[src/rtl/hdc_feature_pkg.sv]
// Shared sizing and write-FSM encoding for the HDC feature packer.
// Defaults come from `TOTAL_NUM_CHANNEL / `CHANNEL_WIDTH when the build defines them.
`ifndef TOTAL_NUM_CHANNEL
`define TOTAL_NUM_CHANNEL 214
`endif
`ifndef CHANNEL_WIDTH
`define CHANNEL_WIDTH 2
`endif

package hdc_feature_pkg;

    // Index width never collapses to zero bits, even for single-channel frames.
    function automatic int idx_width(input int n);
        return (n > 1) ? $clog2(n) : 1;
    endfunction

    localparam int NUM_CHANNEL   = `TOTAL_NUM_CHANNEL;
    localparam int CHANNEL_WIDTH = `CHANNEL_WIDTH;
    localparam int FRAME_WIDTH   = NUM_CHANNEL * CHANNEL_WIDTH;
    localparam int IDX_WIDTH     = idx_width(NUM_CHANNEL);

    typedef enum logic {
        COLLECT = 1'b0,
        RESYNC  = 1'b1
    } wr_state_e;

endpackage

[src/rtl/hdc_frame_buf.sv]
// One frame of channel features with indexed per-channel write and a full flag.
module hdc_frame_buf #(
    parameter int NUM_CHANNEL   = 4,
    parameter int CHANNEL_WIDTH = 2,
    parameter int IDX_WIDTH     = 2
) (
    input  logic                                 clk,
    input  logic                                 rst_n,
    input  logic                                 wr_en,
    input  logic [IDX_WIDTH-1:0]                 wr_idx,
    input  logic [CHANNEL_WIDTH-1:0]             wr_data,
    input  logic                                 set_full,
    input  logic                                 clr_full,
    output logic [NUM_CHANNEL*CHANNEL_WIDTH-1:0] frame,
    output logic                                 full
);

    always_ff @(posedge clk or negedge rst_n) begin
        if (!rst_n) begin
            frame <= '0;
        end else if (wr_en) begin
            for (int k = 0; k < NUM_CHANNEL; k++) begin
                if (wr_idx == IDX_WIDTH'(k))
                    frame[k*CHANNEL_WIDTH +: CHANNEL_WIDTH] <= wr_data;
            end
        end
    end

    // The packer never sets and clears the same buffer in one cycle; set wins if it did.
    always_ff @(posedge clk or negedge rst_n) begin
        if (!rst_n)
            full <= 1'b0;
        else if (set_full)
            full <= 1'b1;
        else if (clr_full)
            full <= 1'b0;
    end

endmodule

[src/rtl/hdc_feature_packer.sv]
// Serial channel beats -> ping-pong framed wide word for hdc_sensor_fusion.
// Optional FEATURE_PACKER_STATS_EN adds saturating frames_out / frames_dropped counters.
module hdc_feature_packer #(
    parameter int NUM_CHANNEL   = hdc_feature_pkg::NUM_CHANNEL,
    parameter int CHANNEL_WIDTH = hdc_feature_pkg::CHANNEL_WIDTH
) (
    input  logic                                 clk,
    input  logic                                 rst_n,
    input  logic [CHANNEL_WIDTH-1:0]             ch_data,
    input  logic                                 ch_valid,
    input  logic                                 ch_last,
    output logic                                 ch_ready,
    output logic [NUM_CHANNEL*CHANNEL_WIDTH-1:0] features_top,
    output logic                                 fin_valid,
    input  logic                                 fin_ready,
    output logic                                 frame_err,
`ifdef FEATURE_PACKER_STATS_EN
    output logic [31:0]                          frames_out,
    output logic [15:0]                          frames_dropped,
`endif
    input  logic                                 err_clr
);
    import hdc_feature_pkg::*;

    localparam int FRAME_WIDTH = NUM_CHANNEL * CHANNEL_WIDTH;
    localparam int IDX_WIDTH   = idx_width(NUM_CHANNEL);
    localparam logic [IDX_WIDTH-1:0] LAST_IDX = IDX_WIDTH'(NUM_CHANNEL - 1);

    wr_state_e            state_q, state_d;
    logic [IDX_WIDTH-1:0] idx_q, idx_d;
    logic                 wr_ptr_q, rd_ptr_q, ch_ready_q, frame_err_q;
    logic [1:0]           full, set_full, clr_full, wr_en, next_full;
    logic [FRAME_WIDTH-1:0] frame [2];
    logic                 accept, fire, err_set, frame_done;

    assign accept = ch_valid & ch_ready_q;
    assign fire   = full[rd_ptr_q] & fin_ready;

    always_comb begin
        state_d    = state_q;
        idx_d      = idx_q;
        err_set    = 1'b0;
        frame_done = 1'b0;
        wr_en      = 2'b00;
        case (state_q)
            COLLECT: begin
                if (accept) begin
                    wr_en[wr_ptr_q] = 1'b1;
                    if (idx_q == LAST_IDX) begin
                        idx_d = '0;
                        if (ch_last) begin
                            frame_done = 1'b1;
                        end else begin
                            err_set = 1'b1;
                            state_d = RESYNC;
                        end
                    end else if (ch_last) begin
                        idx_d   = '0;
                        err_set = 1'b1;
                    end else begin
                        idx_d = idx_q + 1'b1;
                    end
                end
            end
            RESYNC: begin
                if (accept && ch_last) begin
                    state_d = COLLECT;
                    idx_d   = '0;
                end
            end
            default: state_d = COLLECT;
        endcase
    end

    assign set_full  = frame_done ? (wr_ptr_q ? 2'b10 : 2'b01) : 2'b00;
    assign clr_full  = fire       ? (rd_ptr_q ? 2'b10 : 2'b01) : 2'b00;
    assign next_full = (full | set_full) & ~clr_full;

    // ch_ready is registered from the post-update buffer state so it never depends on ch_valid.
    always_ff @(posedge clk or negedge rst_n) begin
        if (!rst_n) begin
            state_q     <= COLLECT;
            idx_q       <= '0;
            wr_ptr_q    <= 1'b0;
            rd_ptr_q    <= 1'b0;
            ch_ready_q  <= 1'b1;
            frame_err_q <= 1'b0;
        end else begin
            state_q    <= state_d;
            idx_q      <= idx_d;
            wr_ptr_q   <= wr_ptr_q ^ frame_done;
            rd_ptr_q   <= rd_ptr_q ^ fire;
            ch_ready_q <= ~(&next_full);
            if (err_set)
                frame_err_q <= 1'b1;
            else if (err_clr)
                frame_err_q <= 1'b0;
        end
    end

    for (genvar b = 0; b < 2; b++) begin : g_buf
        hdc_frame_buf #(
            .NUM_CHANNEL  (NUM_CHANNEL),
            .CHANNEL_WIDTH(CHANNEL_WIDTH),
            .IDX_WIDTH    (IDX_WIDTH)
        ) u_buf (
            .clk     (clk),
            .rst_n   (rst_n),
            .wr_en   (wr_en[b]),
            .wr_idx  (idx_q),
            .wr_data (ch_data),
            .set_full(set_full[b]),
            .clr_full(clr_full[b]),
            .frame   (frame[b]),
            .full    (full[b])
        );
    end

    assign ch_ready     = ch_ready_q;
    assign fin_valid    = full[rd_ptr_q];
    assign features_top = frame[rd_ptr_q];
    assign frame_err    = frame_err_q;

`ifdef FEATURE_PACKER_STATS_EN
    always_ff @(posedge clk or negedge rst_n) begin
        if (!rst_n) begin
            frames_out     <= '0;
            frames_dropped <= '0;
        end else begin
            if (fire && frames_out != '1)
                frames_out <= frames_out + 1'b1;
            if (err_set && frames_dropped != '1)
                frames_dropped <= frames_dropped + 1'b1;
        end
    end
`endif

endmodule
[config.mk]
export PLATFORM = asap7
export DESIGN_NAME = hdc_feature_packer
export DESIGN_NICKNAME = d
export VERILOG_FILES = /design/src/rtl/hdc_feature_pkg.sv /design/src/rtl/hdc_frame_buf.sv /design/src/rtl/hdc_feature_packer.sv
export SDC_FILE = /design/constraint.sdc
export NUM_CORES = 1
export LEC_CHECK = 0
export BUFFER_PORTS_ARGS = -buffer_cell BUFx4_ASAP7_75t_R
export CAP_MARGIN = 20
export CORE_MARGIN = 1.5
export CORE_UTILIZATION = 40
export CORNER = WC
export DETAILED_ROUTE_END_ITERATION = 6
export PLACE_DENSITY = 0.56
export SYNTH_ARGS = -nofsm -noshare
export SYNTH_HDL_FRONTEND = slang
export SYNTH_SLANG_ARGS = --single-unit
[constraint.sdc]
# times in ps, capacitances in fF
create_clock -name clk -period 660 [get_ports clk]
set_input_delay 33 -clock clk [delete_from_list [all_inputs] [get_ports clk]]
set_output_delay 33 -clock clk [all_outputs]
set_load 0.5 [all_outputs]
# --- After elaboration in Yosys (flattened, before gate mapping) ---
# Cells that the tools add are included.
word_totals:
  register_bits: 871
  latchBits: 0
  ramBits: 0
  rom_bits: 0
  input_bits: 8
  out_inout_bits: 431
  wordCells: 1138
  mem_count: 0
classes:
  addsub: 1
  n_mul: 0
  div: 0
  order_cmp: 4
  eq_ne: 215
  shift: 0
  muxes: 36
  bitwise_logic: 10
  reduce_logical: 436
op_table:
  columns: ["op", "n"]
  rows:
  - ["$mux W428", 3]
  - ["$reduce_and A2 Y1", 430]
  - ["$eq A8 B8 Y1 const B", 86]
  - ["$eq A8 B7 Y1 const B", 64]
  - ["$eq A8 B6 Y1 const B", 32]
  - ["$eq A8 B5 Y1 const B", 16]
  - ["$eq A8 B4 Y1 const B", 8]
  - ["$eq A8 B3 Y1 const B", 4]
  - ["$mux W8", 4]
  - ["$mux W1", 20]
  - ["$eq A8 B2 Y1 const B", 2]
  - ["$pmux W8 S2", 1]
  - ["$mux W2", 6]
  - ["$add A8 B1 Y8 const B", 1]
  - ["$eq A8 B1 Y1 const B", 1]
  - ["$logic_not A8 Y1", 1]
  - ["$reduce_bool A2 Y1", 3]
  - ["$lt A1 B2 Y1 const B", 2]
  - ["$and A1 B1 Y1", 2]
  - ["$and A2 B2 Y2", 1]
  - ["$ge A2 B2 Y1 const B", 1]
  - ["$logic_and A1 B1 Y1", 2]
  - ["$ne A2 B1 Y1 const B", 1]
  - ["$ne A2 B2 Y1 const B", 1]
  - ["other kinds (8)", 10]

# --- Longest topological paths before layout ---
depth:
  word_depth: 9
  mapped_depth: 9
  ltp_nobuf: 5

# --- Hierarchy ---
# From an unflattened synthesis, not the netlist that was laid out.
hier_totals:
  hier_cells: 5353
  hier_area_um2: 701.575
modules_own_cells:
  columns: ["module", "instances", "cells_each", "area_per_inst_um2", "seq_area_each_um2"]
  rows:
  - ["hdc_frame_buf", 2, 2160, 304.080, 162.625]
  - ["hdc_feature_packer", 1, 1033, 93.414, 4.928]

# --- Worst setup path after synthesis ---
# OpenSTA, ideal clock, no wires.
synth_timing:
  path_kind: "register to register"
  from: "register idx_q[0]"
  to: "register idx_q[7]"
  setup_time_ps: 33.6
  t_arrival_ps: 423.2
  t_required_ps: 626.4
  slack_ps: 203.2
  stages_incl_launch_ff: 8
  n_path_buf: 2
  period_less_slack_ps: 456.8
  path_cell_list: "DFFASRHQNx1 > BUFx4f > OR4x1 > BUFx3 > OR4x1 > OR4x1 > XNOR2x1 > AND2x4"
synth_via:
  elab_chain_cells: 5
  elab_cells_between_ends: 6
  classes_between: "1 x add/sub; 1 x eq/ne; 4 x mux"
synth_rtl:
  columns: ["element", "line_no", "source"]
  rows:
  - ["start: declaration", "hdc_feature_packer.sv:30", "logic [IDX_WIDTH-1:0] idx_q, idx_d;"]
  - ["start signal: assignment", "hdc_feature_packer.sv:90", "idx_q <= idx_d;"]
  - ["$add A8 B1 Y8", "hdc_feature_packer.sv:61", "idx_d = idx_q + 1'b1;"]
  - ["$mux W8", "hdc_feature_packer.sv:57", "end else if (ch_last) begin"]
  - ["$mux W8 *", "hdc_feature_packer.sv:49", "if (idx_q == LAST_IDX) begin"]
  - ["$mux W8 *", "hdc_feature_packer.sv:47", "if (accept) begin"]
  - ["$pmux W8 S2 *", "hdc_feature_packer.sv:45", "case (state_q)"]
# Every way passes the cells marked *; elsewhere a longest branch is shown, timed or not. The select of a mux whose other input is x is not followed.
# A chain may end at the register's enable or synchronous reset.

# --- Worst setup path after layout ---
layout_timing:
  from: "register rd_ptr_q"
  to: "output port features_top[304]"
layout_via:
  elab_chain_cells: 4
layout_rtl:
  columns: ["element", "line_no", "source"]
  rows:
  - ["start: declaration", "hdc_feature_packer.sv:31", "logic wr_ptr_q, rd_ptr_q, ch_ready_q, frame_err_q;"]
  - ["start signal: assignment", "hdc_feature_packer.sv:92", "rd_ptr_q <= rd_ptr_q ^ fire;"]
  - ["$not A1 Y2 (implied by the code)", "hdc_feature_packer.sv:121", "assign features_top = frame[rd_ptr_q];"]
  - ["$mux W428 (implied by the code) (3 in a row)", "hdc_feature_packer.sv:121", null]
  - ["end: declaration", "hdc_feature_packer.sv:13", "output logic [NUM_CHANNEL*CHANNEL_WIDTH-1:0] features_top,"]
# Every way passes these cells. The select of a mux whose other input is x is not followed.

==> impl_metrics.csv <==
group,metric,value,unit
status,status,"finished, final reports clean",
setup_path,required,627,ps
cells_and_area,final_cell_mix,"906 x AOI21x1, 871 x DFFASRHQNx1, 871 x TIEHIx1",
setup_path,end_kind,"output pin",
placement,place_congestion,0.5698,
die,core_area,1671,sq um
cells_and_area,final_common_cell,"AOI21x1",
grt,grt_pass1_wl,27.06,mm
cts,cts_setup_buffers,0,
placement,dp_cells,5888,
cells_and_area,nets,5603,
cts,clkTransAtPathRegs,23,ps
hold_path,holdCritPathClass,"in -> async",
logic_synthesis,yosys.area_share.simple,0.1702,
setup_path,cpMaxStageDelayCell,"DFFASRHQNx1",
setup_path,cp-startpoint,"rd_ptr_q$_DFF_PN0_",
routing,wl_per_cell,3.085,um
routing,drt_iter0_markers,947,
routing,drc,0,
setup_path,crit_type,"reg -> out",
pwr,p_int,1.797,mW
setup_path,r2r-start,"state_q$_DFF_PN0_",
pwr,combPwrFrac,0.171,
cts,cts.sinks,871,
logic_synthesis,ys.flop_type,"DFFASRHQNx1",
logic_synthesis,synth_cells,4487,
sta,rsz0062_at_grt,"no",
setup_path,path_cells,"BUFx6f -> BUFx12f -> AND2x2 -> AOI21x1 -> BUFx4",
routing,antenna_left,0,
grt,grt.overflow.total,0,
pwr,swShare,0.3017,
setup_path,worst_setup_path_start_kind,"flip-flop",
routing,wl_m2,7.462,mm
placement,numPortBuffers,438,
pwr,p_switching,780.1,uW
routing,via_per_inst,7.958,
routing,drt-total-wl,18.55,mm
sta,setup_tns,0,ps
sta,fin_crit_sh,0.9622,
pwr,p_leak,8868,nW
grt,track_usage,0.1115,
die,dieHeight,44.01,um
logic_synthesis,async_flop_share,1.000,
die,dieArea,1937,sq um
pwr,p_seq_frac,0.440,
die,pin_count,439,
sta,fmax,1575,MHz
pwr,power.total,2.586,mW
placement,post-dp-hpwl,12.20,mm
pwr,power.density,3341,nW/um^2
logic_synthesis,avgSynthCellArea,0.1499,sq um
setup_path,arrival,602,ps
sta,slew_viol_final,0,
logic_synthesis,synth_compound_area_frac,0.2824,
setup_path,crit_buf_inv,3,
die,rows,151,
logic_synthesis,ys_seq_elements,871,
grt,grt_pass1_vias,41499,
logic_synthesis,synth_area,672.8,sq um
setup_path,cp_top_family,"buffers and inverters",
cells_and_area,fin_cells,6013,
die,start_util,0.4026,
sta,hold_violations,0,
die,die_x,44.01,um
cells_and_area,insertedDiodeCount,0,
sta,setup_viol,0,
cts,clock_latency,156,ps
logic_synthesis,ys_warn_count,1,
pwr,clkPwrFrac,0.389,
cts,cts-root-buf,"BUFx8",
logic_synthesis,yosysSeqAreaShare,0.4907,
logic_synthesis,synthAdderAreaFrac,0,
routing,dr.pass1.iters,4,
cts,cts_max_level,2,
flow_run,cap_violations,0,
routing,wl_m4,1.631,mm
sta,post-route-min-period,635.0,ps
sta,fin_skew,17.17,ps
cts,cts_tree,"done",
routing,vias,47851,
cells_and_area,nFillCells,8558,
grt,grt_max_degree,93,
cts,clock_path_buffers,3,
logic_synthesis,synth_comb_area_leader,"compound AO/OA/AOI/OAI gates",
sta,worst_pin_slew,263.1,ps
logic_synthesis,synth.lib_cells_used.distinct,34,
setup_path,critPathMaxFanout,82,
cells_and_area,area_delta_synth_final,15.05,%
sta,slew_headroom,0.1777,
setup_path,critPathMaxStageDelay,118,ps
pwr,vdd_drop_max,1931,uV
cts,numCtsBuffers,54,
routing,m3WireLength,9.073,mm
logic_synthesis,synth-xor-area-share,0.001474,
cells_and_area,drive_gt1_frac,0.2937,
## layer usage
layer | vias up | track usage | share of wire
M7 | - | 0 | 0
M6 | 0 | 0 | 0
M5 | 0 | 0.01510 | 0.021
M4 | 350 | 0.02545 | 0.088
M3 | 2624 | 0.2258 | 0.49
M2 | 28352 | 0.2792 | 0.40
M1 | 16525 | - | -
## registers in the layout, summed over array words and instances, names as in the netlist
name               cells
g_buf.u_buf.frame    856
idx_q                  8
g_buf.u_buf.full       2
ch_ready               1
frame_err              1
rd_ptr_q               1
state_q                1
wr_ptr_q               1
## repair_timing
item | in CTS | in global routing
setup endpoints to repair | 68 | 223
hold endpoints to repair | 517 | 0
hold buffers | 29 | 0
pin swaps | 0 | 0
## cells in the mapped netlist, types with 57 or more instances
| cell type | instances | share of area |
|---|---|---|
| AO21x1 | 637 | 0.083 |
| AND4x1 | 59 | 0.0089 |
| NAND2x1 | 257 | 0.033 |
| OR3x1 | 109 | 0.014 |
| BUFx2 | 338 | 0.037 |
| AOI21x1 | 906 | 0.16 |
| AND2x2 | 667 | 0.087 |
| INVx1 | 62 | 0.0040 |
| NOR2x1 | 106 | 0.014 |
| OA21x2 | 263 | 0.040 |
| DFFASRHQNx1 | 871 | 0.49 |
| BUFx3 | 57 | 0.0074 |
## layout make-up
type | instances | area (sq um) | share of cell area
tie cells | 871 | 38.10 | 0.04922
clock inverters | 9 | 0.7582 | 0.0009795
well taps | 378 | 11.02 | 0.01424
multi-input cells | 3118 | 305.5 | 0.3947
clock buffers | 87 | 22.37 | 0.02889
repair buffers | 613 | 63.10 | 0.08152
flip-flops and latches | 871 | 330.2 | 0.4266
inverters | 66 | 3.018 | 0.003899
## metrics by stage
| step | instance area (sq um) | hold slack, ps | setup slack, ps | utilization |
|---|---|---|---|---|
| 2_1_floorplan | 710.9 | -9.842 | 203.2 | - |
| 3_3_place_gp | 748.1 | 50.81 | 100.2 | 0.4477 |
| 3_5_place_dp | 748.1 | 49.29 | 96.23 | 0.4477 |
| 4_1_cts | 773.8 | 2.682 | 0.7780 | 0.4631 |
| 5_1_grt | 774.1 | 9.162 | 2.305 | 0.4632 |
| 6_report | 774.1 | 16.22 | 24.97 | 0.4632 |
## power groups by stage
| stage | combinational (mW) | sequential, mW | clock [mW] |
|---|---|---|---|
| final | 0.441 | 1.14 | 1.01 |
| after global routing | 0.464 | 1.14 | 1.06 |
| after CTS | 0.442 | 1.14 | 1.02 |
| after detailed placement | 0.438 | 1.16 | 0 |
| after global placement | 0.436 | 1.16 | 0 |
| after floorplan | 0.320 | 1.15 | 0 |
## worst register-to-register path: stages (launching register included)
cell         delay (ps)
DFFASRHQNx1         127
INVx2                39
OR5x1               100
BUFx2               119
OR3x1               105
NAND2x1              26
OA21x2               35
## cells by family after synthesis
kind of cell | Yosys count
other | 1
xor gates and xnor gates | 6
DFF | 871
and+or+nand+nor | 1291
AOI/OAI and AO/OA | 1821
buffers and inverters | 497
## path summary, 6_finish.rpt
check	endpoint	slack, ps	cells after the start
worst max-delay path	features_top[304]	25	5
worst min-delay path	g_buf[0].u_buf.frame[17]$_DFFE_PN0P_	16	5
worst max register to register	g_buf[0].u_buf.frame[58]$_DFFE_PN0P_	69	6
worst min register to register	rd_ptr_q$_DFF_PN0_	91	1
max in group asynchronous	g_buf[1].u_buf.frame[264]$_DFFE_PN0P_	472	7
min in group clk	g_buf[0].u_buf.frame[402]$_DFFE_PN0P_	20	5
No activity file was read; power rests on OpenSTA's default activity.
